File: config.mk
export PLATFORM = ihp-sg13g2
export DESIGN_NAME = rr_decode_arbiter_flat
export DESIGN_NICKNAME = d
export VERILOG_FILES = /design/src/rtl/rr_decode_arbiter_if.sv /design/src/rtl/rr_decode_arbiter.sv /design/src/flat_wrapper.sv
export SDC_FILE = /design/constraint.sdc
export NUM_CORES = 1
export LEC_CHECK = 0
export BUFFER_PORTS_ARGS = -buffer_cell sg13g2_buf_4
export CORE_MARGIN = 20
export CORE_UTILIZATION = 64
export CTS_CLUSTER_DIAMETER = 150
export DETAILED_ROUTE_END_ITERATION = 10
export PLACE_DENSITY = 0.87
export SYNTH_ARGS = -nofsm -noshare
export SYNTH_HDL_FRONTEND = slang
export SYNTH_SLANG_ARGS = --single-unit
File: constraint.sdc
create_clock -name clk -period 3.8 [get_ports clk]
set_clock_uncertainty 0.1 [all_clocks]
set_input_delay 0.76 -clock clk [delete_from_list [all_inputs] [get_ports clk]]
set_output_delay 0.76 -clock clk [all_outputs]
set_load 0.02 [all_outputs]
File: src/rtl/rr_decode_arbiter_if.sv
// Request/grant bundle between the requesters and the round-robin arbiter.
// The master drives req/done; the slave (the arbiter) drives the grant outputs.
interface rr_decode_arbiter_if;
  logic [7:0] req;
  logic       done;
  logic [7:0] gnt;
  logic [2:0] gnt_id;
  logic       gnt_valid;
  logic       timeout;

  modport master (
    output req,
    output done,
    input  gnt,
    input  gnt_id,
    input  gnt_valid,
    input  timeout
  );

  modport slave (
    input  req,
    input  done,
    output gnt,
    output gnt_id,
    output gnt_valid,
    output timeout
  );
endinterface

File: src/rtl/rr_decode_arbiter.sv
// Eight-way round-robin arbiter with a registered one-hot select decode and a hold
// timeout. Every release passes through one idle cycle before the next owner is granted.
module rr_decode_arbiter #(
  parameter int unsigned MAX_HOLD = 15,
  parameter int unsigned CNT_W    = 8
) (
  input logic                clk,
  input logic                rst,
  rr_decode_arbiter_if.slave bus
);

  typedef enum logic {StIdle, StGrant} state_e;

  state_e             state_q;
  logic [2:0]         ptr_q;
  logic [CNT_W-1:0]   hold_cnt_q;
  logic [7:0]         gnt_q;
  logic [2:0]         gnt_id_q;
  logic               gnt_valid_q;
  logic               timeout_q;

  logic               win_found;
  logic [2:0]         win_id;
  logic               at_limit;
  logic               owner_req;
  logic               release_now;

  // Scan ptr, ptr+1, ... with 3-bit wrap; the first set request wins.
  always_comb begin
    win_found = 1'b0;
    win_id    = 3'd0;
    for (int i = 0; i < 8; i++) begin
      logic [2:0] idx;
      idx = ptr_q + 3'(i);
      if (!win_found && bus.req[idx]) begin
        win_found = 1'b1;
        win_id    = idx;
      end
    end
  end

  assign at_limit    = (hold_cnt_q == CNT_W'(MAX_HOLD));
  assign owner_req   = bus.req[gnt_id_q];
  assign release_now = bus.done || !owner_req || at_limit;

  always_ff @(posedge clk or posedge rst) begin
    if (rst) begin
      state_q     <= StIdle;
      ptr_q       <= 3'd0;
      hold_cnt_q  <= '0;
      gnt_q       <= 8'h00;
      gnt_id_q    <= 3'd0;
      gnt_valid_q <= 1'b0;
      timeout_q   <= 1'b0;
    end else begin
      timeout_q <= 1'b0;
      unique case (state_q)
        StIdle: begin
          if (win_found) begin
            state_q     <= StGrant;
            gnt_id_q    <= win_id;
            gnt_q       <= 8'b1 << win_id;
            gnt_valid_q <= 1'b1;
            hold_cnt_q  <= CNT_W'(1);
          end
        end
        StGrant: begin
          if (release_now) begin
            state_q     <= StIdle;
            gnt_q       <= 8'h00;
            gnt_valid_q <= 1'b0;
            ptr_q       <= gnt_id_q + 3'd1;
            hold_cnt_q  <= '0;
            // Only a pure hold-limit release is reported; done or withdrawal wins.
            timeout_q   <= at_limit && !bus.done && owner_req;
          end else begin
            hold_cnt_q <= hold_cnt_q + CNT_W'(1);
          end
        end
        default: state_q <= StIdle;
      endcase
    end
  end

  assign bus.gnt       = gnt_q;
  assign bus.gnt_id    = gnt_id_q;
  assign bus.gnt_valid = gnt_valid_q;
  assign bus.timeout   = timeout_q;

endmodule
File: src/flat_wrapper.sv
// flat-port wrapper written by rule: the top's interface ports become plain ports
module rr_decode_arbiter_flat 
#(
  parameter int unsigned MAX_HOLD = 15,
  parameter int unsigned CNT_W    = 8
)
  (clk, rst, bus_req, bus_done, bus_gnt, bus_gnt_id, bus_gnt_valid, bus_timeout);
  rr_decode_arbiter_if bus_i ();
  input logic clk;
  input logic rst;
  input wire logic [$bits(bus_i.req)-1:0] bus_req;
  input wire logic [$bits(bus_i.done)-1:0] bus_done;
  output wire logic [$bits(bus_i.gnt)-1:0] bus_gnt;
  output wire logic [$bits(bus_i.gnt_id)-1:0] bus_gnt_id;
  output wire logic [$bits(bus_i.gnt_valid)-1:0] bus_gnt_valid;
  output wire logic [$bits(bus_i.timeout)-1:0] bus_timeout;
  assign bus_i.req = bus_req;
  assign bus_i.done = bus_done;
  assign bus_gnt = bus_i.gnt;
  assign bus_gnt_id = bus_i.gnt_id;
  assign bus_gnt_valid = bus_i.gnt_valid;
  assign bus_timeout = bus_i.timeout;
  rr_decode_arbiter #(.MAX_HOLD(MAX_HOLD), .CNT_W(CNT_W)) u_core (.clk(clk), .rst(rst), .bus(bus_i));
endmodule
* Word level (Yosys, flattened, before mapping) *
Cells that the tools add are included.

storage, ports and cells
  word-level logic and storage cells = 101
  register bits = 25
  output and inout port bits = 13

operators by class
  mux-type cells = 48
  add/sub/neg operators = 9
  magnitude comparators = 9
  reduce and logical (&&, ||, !) cells = 23
  bitwise logic cells = 1
  shift-type cells = 1
  eq/ne operators = 3

operators with widths
  operator                                                                      number
  3-bit by 4-bit less-than comparator with 1-bit output, second input constant  9
  8-bit two-way mux                                                             4
  8-bit case mux with 2 select lines                                            2
  1-bit binary-select mux with 3-bit select                                     9
  3-bit two-way mux                                                             8
  1-bit two-way mux                                                             23
  3-bit adder, second input constant                                            4
  1-bit logical AND                                                             9
  1-bit logical NOT                                                             9
  8-bit by 1-bit adder with 8-bit output, second input constant                 1
  8-bit by 4-bit equality test with 1-bit output, second input constant         1
  1-bit by 3-bit left shift with 8-bit output, first input constant             1
  3-bit by 1-bit adder with 3-bit output, second input constant                 2
  3-bit by 2-bit adder with 3-bit output, second input constant                 2
  2-bit AND reduction                                                           3
  1-bit case mux with 2 select lines                                            2
  1-bit logical OR                                                              2
  2-bit by 1-bit inequality test with 1-bit output, second input constant       1
  2-bit inequality test, second input constant                                  1
  1-bit NOT                                                                     1

* Depth between registers and ports, before layout *
Gate-level depths: netlist (run 1).

  depth after elaboration = 27
  mapped depth = 13

* Worst setup path after synthesis (run 1) *
OpenSTA, ideal clock, no wires.

  kind = input port to flip-flop
  start point = input port bus_req[4]
  end point = register u_core.gnt_q[2], in the netlist u_core.bus.gnt[2]
  path slack = 1.705 ns
  path buffers = 3
  arrival time = 1.862 ns
  cell stages on the path = 11
  data required time = 3.567 ns
  path through = mux2_1 > buf_8 > mux4_1 > nor3_2 > nand2_1 > o21ai_1 > buf_2 > and2_1 > buf_2 > nand2_1 > o21ai_1

between the ends
  longest elaborated chain between the ends = 27
  elaborated cells between the ends (all ways) = 57

RTL lines
  item                                         line                     source
  start, declared                              flat_wrapper.sv:11       input wire logic [$bits(bus_i.req)-1:0] bus_req;
  1-bit binary-select mux with 3-bit select    rr_decode_arbiter.sv:35  if (!win_found && bus.req[idx]) begin
  1-bit two-way mux (implied by the code)      rr_decode_arbiter.sv:35
  1-bit two-way mux                            rr_decode_arbiter.sv:35
  1-bit logical NOT                            rr_decode_arbiter.sv:35
  1-bit logical AND                            rr_decode_arbiter.sv:35
  1-bit two-way mux                            rr_decode_arbiter.sv:35
  1-bit logical NOT                            rr_decode_arbiter.sv:35
  1-bit logical AND                            rr_decode_arbiter.sv:35
  (+11 left out)                               -
  1-bit logical AND                            rr_decode_arbiter.sv:35
  1-bit two-way mux                            rr_decode_arbiter.sv:35
  1-bit logical NOT                            rr_decode_arbiter.sv:35
  1-bit logical AND                            rr_decode_arbiter.sv:35
  3-bit two-way mux                            rr_decode_arbiter.sv:35
  1-bit by 3-bit left shift with 8-bit output  rr_decode_arbiter.sv:62  gnt_q <= 8'b1 << win_id;
  8-bit two-way mux                            rr_decode_arbiter.sv:59  if (win_found) begin
  8-bit case mux with 2 select lines           rr_decode_arbiter.sv:57  unique case (state_q)
  end signal, assigned                         rr_decode_arbiter.sv:62
  end, declared                                rr_decode_arbiter.sv:17  logic [7:0] gnt_q;

Several ways; a longest one is shown, not always the timed one. The select of a mux whose other input is x is not followed.
A chain may end at the register's enable or synchronous reset.

* Worst setup path after layout (run 1) *
  start point = input port bus_req[6]
  end point = register u_core.gnt_q[7], in the netlist u_core.bus.gnt[7]

Same word-level chain as after synthesis.

==> metrics.md, run 1 <==
| Metric | Value |
|---|---|
| Max-slew headroom | 87.8% |
| Max VDD drop | 0.00393 V |
| Placement row count | 19 |
| Final worst-path cycle share | 60.8% |
| Mapped Area | 3600 um^2 |
| Highest Signal Layer | Metal4 |
| CTS Buffer Depth | 2 |
| # diodes | 0 |
| Metal3 routed WL | 2850 um |
| Crit path cell chain | buf_4 -> mux2_1 -> buf_1 -> mux4_1 -> a21oi_1 -> nand2_1 -> o21ai_1 -> buf_1 -> and2_1 -> nand2_1 -> o21ai_1 |
| Count of pins over their slew limit | 0 |
| Pin count of the biggest net entering global routing | 9 |
| Max-cap viol count | 0 |
| Root Buffer | buf_4 |
| CP endpoint kind | flip-flop |
| Placed Instance Area | 3840 um^2 |
| Die width | 115 um |
| Number of distinct library cells after synthesis | 31 |
| RSZ-0062 raised after global routing | false |
| Hold path endpoint | u_core.bus.gnt[4] |
| GR Util All Layers | 7.31% |
| Initial antenna violation count | 0 |
| Multi-input gate area | 2090 um^2 |
| Max stage delay on crit path | 0.22 ns |
| TritonCTS clock tree | built |
| Cts repair resizes | 0 |
| Setup violators final | 0 |
| Worst flop-to-flop path startpoint | u_core.ptr_q[0] |
| Min-delay src | u_core.bus.gnt[4] |
| Filler cells | 240 |
| Seq cells post-synth | 25 |
| Placed Cells | 255 |
| Die H | 115 um |
| P per Cell Area | 358 nW/um^2 |
| Min Hold Slack | 0.187 ns |
| Residual DRC | 0 |
| CP arrival | 2.26 ns |
| Logic gate share of total power | 56.0% |
| Setup TNS | 0 ns |
| Post-DP HPWL | 5240 um |
| Hold Fails Final Rpt | 0 |
| Number of I/O pins | 24 |
| GRT overflow | 0 |
| CTS clk-pin slew, worst paths | 0.04 ns |
| Worst-skew pair later-pin latency | 0.20 ns |
| # H-tree levels | 2 |
| Worst setup margin | 1.49 ns |
| Worst slew pin tran | 0.307 ns |
| Worst R2R End | u_core.bus.gnt[7] |
| Required time worst endpoint | 3.75 ns |
| Synth Flop Type | dfrbpq_1 |
| Pre-CTS setup slack | 1.32 ns |
| Cell area after layout | 3930 um^2 |
| Fin crit period | 2.31 ns |
| Register share of total power | 36.3% |
| Kind of critical path | input port to flip-flop |
| Routed wire length | 6410 um |
| P&R area growth vs syn | 9.13% |
| ANT nets after route | 0 |
| Drt wl/cell | 24.4 um |
| Area contributors post-synth | dfrbpq_1, mux4_1, o21ai_1, mux2_1, nand2_1 |
| Vias | 1792 |
| Seq/Total Area, Yosys | 34.0% |
| Clk pwr share | 7.6% |
| Initial DRC count | 158 |
| CTS Hold Bufs | 0 |
| Register-to-register setup slack | 1.52 ns |
| Worst path slowest cell | mux4_1 |
| Sw frac | 38.8% |
| Max Clk Rate | 433 MHz |
| Drt first pass iters | 4 |
| CTS Buf Count | 5 |
| Vias in the first global route | 1805 |
| Synth area leader | dfrbpq_1 |
| # nets final | 273 |
| FF+latch area | 1220 um^2 |
| R2r worst-path depth | 11 |
| Hold path cells | 2 |
| Worst hold path type | flip-flop to flip-flop |
| Die footprint | 13200 um^2 |
| Initial Utilization | 67.3% |
| Post-Layout Cell Count | 263 |
| First-pass GRT wire length | 10700 um |
| Switching power | 0.546 mW |
| Avg Inst Size Synth | 15.9 um^2 |
| Outcome | finished, final reports clean |
| Post-Syn Instances | 227 |
| Synth top cells by count | dfrbpq_1, o21ai_1, nand2_1 |
| Layout cell share with drive strength beyond 1 | 12.5% |
| Leak | 112 nW |
| Metal4 WL | 328 um |
| Via density | 6.81 |
| N_taps | 0 |
| Max-fanout violation count | 0 |
| CP Launch Type | input port |
| Clock sink count | 25 |
| Port Buf Inserts | 23 |
| Syn Nets | 238 |
| Critical path peak fanout | 8 |
| GP Congestion | 0.503 |
| Metal2 WL | 3230 um |
| Top cell type's share of synthesized area | 34.0% |
| CORE AREA | 5340 um^2 |
| Setup bufs post-CTS | 0 |
| Internal power | 0.859 mW |
| Ys Warns | 1 |
[kinds of logic after synthesis]
| group | count (synthesis) | share of synthesized area, % |
|---|---|---|
| compound gates | 46 | 12.8 |
| mux | 21 | 15.6 |
| buf+inv | 24 | 7.87 |
| flops | 25 | 34.0 |
| xor+xnor | 8 | 3.23 |
| simple gates | 103 | 26.5 |
[final cells by class]
cell class | count | area share (%)
sequential | 25 | 31.2
clock buffer | 5 | 1.85
clock inverter | 3 | 0.416
inverter | 13 | 1.85
timing repair buffer | 39 | 11.5
multi-input combinational | 178 | 53.2
[stage by stage]
stage | utilization [%] | total power [mW]
floorplan | - | 1.17
global placement | 71.8 | 1.27
detailed placement | 71.8 | 1.29
CTS | 73.5 | 1.40
global route | 73.5 | 1.51
finish | 73.5 | 1.41
[power groups by stage]
stage	sequential, mW	combinational [mW]	clock [mW]
CTS	0.511	0.778	0.109
floorplan	0.515	0.652	0
global placement	0.515	0.759	0
detailed placement	0.516	0.776	0
global route	0.517	0.872	0.119
finish	0.511	0.787	0.107
[worst max path at each step]
stage / startpoint / endpoint / slack (ns) / cells past startpoint
2_1_floorplan: bus_req[4] / u_core.bus.gnt[2] / 1.70 / 11
3_3_place_gp: bus_req[4] / u_core.bus.gnt[1] / 1.37 / 10
3_5_place_dp: bus_req[4] / u_core.bus.gnt[7] / 1.32 / 11
4_1_cts: bus_req[4] / u_core.bus.gnt[7] / 1.52 / 11
5_1_grt: u_core.ptr_q[0] / u_core.bus.gnt[7] / 1.23 / 11
6_report: bus_req[6] / u_core.bus.gnt[7] / 1.49 / 11
[registers in the layout, indices dropped and copies added (netlist names)]
signal / cells
u_core.bus.gnt_id: 3
u_core.ptr_q: 3
u_core.bus.gnt_valid: 1
u_core.state_q: 1
u_core.bus.gnt: 8
u_core.bus.timeout: 1
u_core.hold_cnt_q: 8
[worst max-delay path, delay by kind of cell]
family | cells | cell delay (ns)
AO/OA/AOI/OAI | 3 | 0.32
buffers and inverters | 3 | 0.40
multiplexers | 2 | 0.36
AND/OR/NAND/NOR | 3 | 0.41
[layout by cell type, fill, tap and decap left out, types with 9 or more instances in the layout]
cell type,synthesis,final
inv_1,12,15
buf_4,0,28
nand3_1,9,9
nand2_1,23,23
buf_1,3,16
a21oi_1,10,10
mux4_1,9,9
o21ai_1,25,25
dfrbpq_1,25,25
mux2_1,12,12
nor2_1,19,19
[per-layer routing]
| metal | GRT usage, % | up-vias |
|---|---|---|
| Metal5 | 0 | - |
| Metal4 | 0 | 0 |
| Metal3 | 11.7 | 76 |
| Metal2 | 18.4 | 796 |
| Metal1 | - | 920 |
Power figures use the tool's default switching activity.
==> inputs of run 2 (changes only) <==
--- a/config.mk
+++ b/config.mk
@@ -7,10 +7,10 @@
 export LEC_CHECK = 0
 export BUFFER_PORTS_ARGS = -buffer_cell sg13g2_buf_4
 export CORE_MARGIN = 20
-export CORE_UTILIZATION = 64
+export CORE_UTILIZATION = 60
 export CTS_CLUSTER_DIAMETER = 150
 export DETAILED_ROUTE_END_ITERATION = 10
-export PLACE_DENSITY = 0.87
+export PLACE_DENSITY = 0.82
 export SYNTH_ARGS = -nofsm -noshare
 export SYNTH_HDL_FRONTEND = slang
 export SYNTH_SLANG_ARGS = --single-unit
==> constraint.sdc (replaced) <==
create_clock -name clk -period 2.4 [get_ports clk]
set_clock_uncertainty 0.1 [all_clocks]
set_input_delay 0.48 -clock clk [delete_from_list [all_inputs] [get_ports clk]]
set_output_delay 0.48 -clock clk [all_outputs]
set_load 0.02 [all_outputs]
==> run 2 against run 1 <==
Against the previous run: first-iteration DRC count down 22%; critical path depth down 1; largest cell class unchanged; worst setup slack worse by 1.3 ns; via count up 0.50%.
==> metrics.md, run 2 (synthesis results as in run 1) <==
| Metric | Value |
|---|---|
| Setup TNS | 0 ns |
| CP Launch Type | flip-flop |
| Max-cap viol count | 0 |
| Cts repair resizes | 0 |
| ANT nets after route | 0 |
| Max VDD drop | 0.00463 V |
| Post-DP HPWL | 5380 um |
| CTS Buffer Depth | 2 |
| Count of pins over their slew limit | 0 |
| N_taps | 0 |
| GR Util All Layers | 6.69% |
| CTS Hold Bufs | 0 |
| Metal4 WL | 276 um |
| Setup violators final | 0 |
| Vias | 1801 |
| Clock sink count | 25 |
| Max Clk Rate | 456 MHz |
| CP endpoint kind | flip-flop |
| Pin count of the biggest net entering global routing | 9 |
| Cell area after layout | 3950 um^2 |
| Final worst-path cycle share | 91.4% |
| Filler cells | 265 |
| Most frequent cells in the layout | buf_4, o21ai_1, dfrbpq_1, nand2_1, nor2_1 |
| # nets final | 276 |
| GRT overflow | 0 |
| Routed wire length | 6570 um |
| Layout cell share with drive strength beyond 1 | 12.8% |
| Residual DRC | 0 |
| Placement row count | 19 |
| Via density | 6.77 |
| Initial antenna violation count | 0 |
| TritonCTS clock tree | built |
| Worst-skew pair later-pin latency | 0.19 ns |
| Drt wl/cell | 24.7 um |
| Initial DRC count | 123 |
| Required time worst endpoint | 2.36 ns |
| CTS Buf Count | 5 |
| Number of I/O pins | 24 |
| Kind of critical path | flip-flop to flip-flop |
| RSZ-0062 raised after global routing | false |
| Die footprint | 13800 um^2 |
| Metal2 WL | 3270 um |
| Hold Fails Final Rpt | 0 |
| Outcome | finished, final reports clean |
| Max-fanout violation count | 0 |
| Worst hold path type | flip-flop to flip-flop |
| Fin crit period | 2.19 ns |
| # H-tree levels | 2 |
| Root Buffer | buf_4 |
| # diodes | 0 |
| GP Congestion | 0.534 |
| P per Cell Area | 567 nW/um^2 |
| Vias in the first global route | 1789 |
| Worst slew pin tran | 0.303 ns |
| Most common cell after layout, fill and taps aside | buf_4 |
| Critical path peak fanout | 8 |
| First-pass GRT wire length | 10800 um |
| Initial Utilization | 65.2% |
| CORE AREA | 5520 um^2 |
| CP arrival | 2.15 ns |
| Placed Instance Area | 3860 um^2 |
| Leak | 119 nW |
| Port Buf Inserts | 23 |
| Die width | 117 um |
| P&R area growth vs syn | 9.78% |
| Metal3 routed WL | 3020 um |
| Die H | 117 um |
| CTS clk-pin slew, worst paths | 0.05 ns |
| Drt first pass iters | 4 |
| Setup bufs post-CTS | 0 |
| Max-slew headroom | 87.9% |
## run 2: cell count changes in the layout (fill, tap and decap cells not counted), sizes merged
cell | previous run | this run
buf | 44 | 47
## run 2: critical path, cell delays in order, from the launching register on
cell,delay [ns]
dfrbpq_1,0.26
buf_1,0.21
mux2_1,0.25
buf_1,0.14
nor4_2,0.14
a221oi_1,0.11
nor3_1,0.14
o21ai_1,0.16
nand4_1,0.10
nand4_1,0.30
o21ai_1,0.15
## run 2: report_power, final
group	switching (mW)	internal [mW]	total (mW)
combinational	0.690	0.564	1.25
sequential	0.0919	0.725	0.817
clock	0.0886	0.0807	0.169
total	0.870	1.37	2.24
## run 2: stage by stage
stage	worst slack [ns]	hold WS [ns]	power, mW	instances	util, %
2_1_floorplan	0.585	0.180	1.85	227	-
3_3_place_gp	0.306	0.174	2.04	258	70.0
3_5_place_dp	0.251	0.180	2.05	258	70.0
4_1_cts	0.254	0.193	2.22	266	71.6
5_1_grt	0.0823	0.211	2.38	266	71.6
6_report	0.206	0.188	2.24	266	71.6
## run 2: final cells by class
cell class | count | area (um^2) | area share (%)
multi-input combinational | 178 | 2090 | 52.9
sequential | 25 | 1220 | 31.0
timing repair buffer | 42 | 474 | 12.0
clock buffer | 5 | 72.6 | 1.84
inverter | 13 | 72.6 | 1.84
clock inverter | 3 | 16.3 | 0.413
## run 2: final timing paths
kind / depth (start not counted) / start / endpoint / slack, ns
min in group asynchronous: 2 / rst / u_core.hold_cnt_q[7] / 0.50
worst min register to register: 2 / u_core.bus.gnt[1] / u_core.bus.gnt[1] / 0.19
worst min-delay path: 2 / u_core.bus.gnt[1] / u_core.bus.gnt[1] / 0.19
max in group asynchronous: 4 / rst / u_core.hold_cnt_q[1] / 1.23
worst max register to register: 10 / u_core.ptr_q[1] / u_core.bus.gnt[3] / 0.21
worst max-delay path: 10 / u_core.ptr_q[1] / u_core.bus.gnt[3] / 0.21
## run 2: routing by layer
metal	track usage (%)	part of all wire (%)	vias up
Metal5	0	0	-
Metal3	11.2	46	70
Metal2	16.2	50	810
Metal1	-	-	921
Metal4	0	4.2	0
==> inputs of run 3 (changes only) <==
--- a/config.mk
+++ b/config.mk
@@ -7,10 +7,11 @@
 export LEC_CHECK = 0
 export BUFFER_PORTS_ARGS = -buffer_cell sg13g2_buf_4
 export CORE_MARGIN = 20
-export CORE_UTILIZATION = 60
+export CORE_UTILIZATION = 61
+export CTS_BUF_LIST = sg13g2_buf_4 sg13g2_buf_8
 export CTS_CLUSTER_DIAMETER = 150
 export DETAILED_ROUTE_END_ITERATION = 10
-export PLACE_DENSITY = 0.82
+export PLACE_DENSITY = 0.83
 export SYNTH_ARGS = -nofsm -noshare
 export SYNTH_HDL_FRONTEND = slang
 export SYNTH_SLANG_ARGS = --single-unit
==> run 3 against run 2 <==
Against the previous run: register-to-register slack improved by 0.07 ns; total power hardly changed; clock-buffer cell count unchanged; critical endpoint is now u_core.bus.gnt_id[1]; largest cell class unchanged; largest power group unchanged; highest routed layer unchanged.
==> metrics.md, run 3 (synthesis results as in run 1) <==
| Metric | Value |
|---|---|
| Internal power | 1.37 mW |
| CP Launch Type | flip-flop |
| TritonCTS clock tree | built |
| Most common cell after layout, fill and taps aside | buf_4 |
| Worst hold path type | flip-flop to flip-flop |
| CP endpoint kind | flip-flop |
| Worst-skew pair later-pin latency | 0.19 ns |
| Hold Fails Final Rpt | 0 |
| Layout cell share with drive strength beyond 1 | 13.2% |
| Logic gate share of total power | 56.0% |
| Cts repair resizes | 0 |
| CTS clk-pin slew, worst paths | 0.05 ns |
| Die footprint | 13600 um^2 |
| Initial antenna violation count | 0 |
| Placement row count | 19 |
| Leak | 117 nW |
| Setup bufs post-CTS | 0 |
| Clock sink count | 25 |
| Max VDD drop | 0.00302 V |
| Filler cells | 269 |
| Root Buffer | buf_4 |
| P&R area growth vs syn | 9.83% |
| GRT overflow | 0 |
| CP arrival | 2.07 ns |
| # nets final | 276 |
| Pin count of the biggest net entering global routing | 9 |
| Max Clk Rate | 472 MHz |
| Setup TNS | 0 ns |
| GR Util All Layers | 6.86% |
| CTS Hold Bufs | 0 |
| ANT nets after route | 0 |
| Initial Utilization | 65.6% |
| First-pass GRT wire length | 10800 um |
| Count of pins over their slew limit | 0 |
| Register share of total power | 36.4% |
| # H-tree levels | 2 |
| Final worst-path cycle share | 88.3% |
| Max-slew headroom | 88.0% |
| Fin crit period | 2.12 ns |
| Max-cap viol count | 0 |
| Residual DRC | 0 |
| # diodes | 0 |
| Setup violators final | 0 |
| Sw frac | 38.8% |
| Required time worst endpoint | 2.35 ns |
| Vias | 1774 |
| Initial DRC count | 103 |
| Critical path peak fanout | 8 |
| Number of I/O pins | 24 |
| Port Buf Inserts | 23 |
| Drt first pass iters | 4 |
| Routed wire length | 6590 um |
| N_taps | 0 |
| Most frequent cells in the layout | buf_4, o21ai_1, dfrbpq_1, nand2_1, nor2_1 |
| Via density | 6.67 |
| Min Hold Slack | 0.187 ns |
| CTS Buffer Depth | 2 |
| GP Congestion | 0.529 |
| Total power | 2.24 mW |
| Clk pwr share | 7.6% |
| Switching power | 0.868 mW |
| Post-DP HPWL | 5280 um |
| Drt wl/cell | 24.8 um |
| Vias in the first global route | 1770 |
| Outcome | finished, final reports clean |
| Worst slew pin tran | 0.301 ns |
| RSZ-0062 raised after global routing | false |
| CORE AREA | 5480 um^2 |
| P per Cell Area | 567 nW/um^2 |
| CTS Buf Count | 5 |
| Max-fanout violation count | 0 |
| Die H | 117 um |
| Die width | 117 um |
| Kind of critical path | flip-flop to flip-flop |
run 3: layout make-up:
class	instances	area [um^2]	share of cell area [%]
multi-input combinational	178	2090	52.9
sequential	25	1220	31.0
clock buffer	5	72.6	1.84
timing repair buffer	42	475	12.0
clock inverter	3	16.3	0.413
inverter	13	72.6	1.84
run 3: per-stage QoR:
step	area (um^2)	worst slack, ns	utilization [%]	cells
after floorplan	3600	0.585	-	227
after global placement	3860	0.282	70.5	258
after detailed placement	3860	0.263	70.5	258
after CTS	3950	0.288	72.1	266
after global routing	3950	0.114	72.1	266
final	3950	0.280	72.1	266
run 3: layer usage:
layer,wire length (um),vias to the layer above,GRT usage [%]
Metal5,0,-,0
Metal4,192,0,0
Metal3,3120,42,10.9
Metal2,3280,809,17.3
Metal1,-,923,-
run 3: power groups by stage:
stage	registers [mW]	clock network, mW	logic, mW
2_1_floorplan	0.816	0	1.03
3_5_place_dp	0.823	0	1.23
3_3_place_gp	0.821	0	1.22
4_1_cts	0.815	0.170	1.24
6_report	0.815	0.169	1.25
5_1_grt	0.827	0.181	1.38
run 3: path summary, 6_finish.rpt:
path | startpoint | endpoint | slack, ns | cells past startpoint
min in group asynchronous | rst | u_core.bus.timeout | 0.43 | 2
max in group asynchronous | rst | u_core.hold_cnt_q[4] | 1.47 | 3
max | u_core.ptr_q[1] | u_core.bus.gnt_id[1] | 0.28 | 10
min | u_core.bus.gnt[7] | u_core.bus.gnt[7] | 0.19 | 2
max reg2reg | u_core.ptr_q[1] | u_core.bus.gnt_id[1] | 0.28 | 10
min reg2reg | u_core.bus.gnt[7] | u_core.bus.gnt[7] | 0.19 | 2
run 3: critical path: stages, from the launching register on:
cell and delay (ns):
dfrbpq_1 0.27, buf_1 0.21, buf_1 0.12, nor2b_1 0.04, a22oi_1 0.18, nand4_1 0.20, nor4_2 0.16, o21ai_1 0.14
nand4_1 0.10, nand4_1 0.30, o21ai_1 0.16
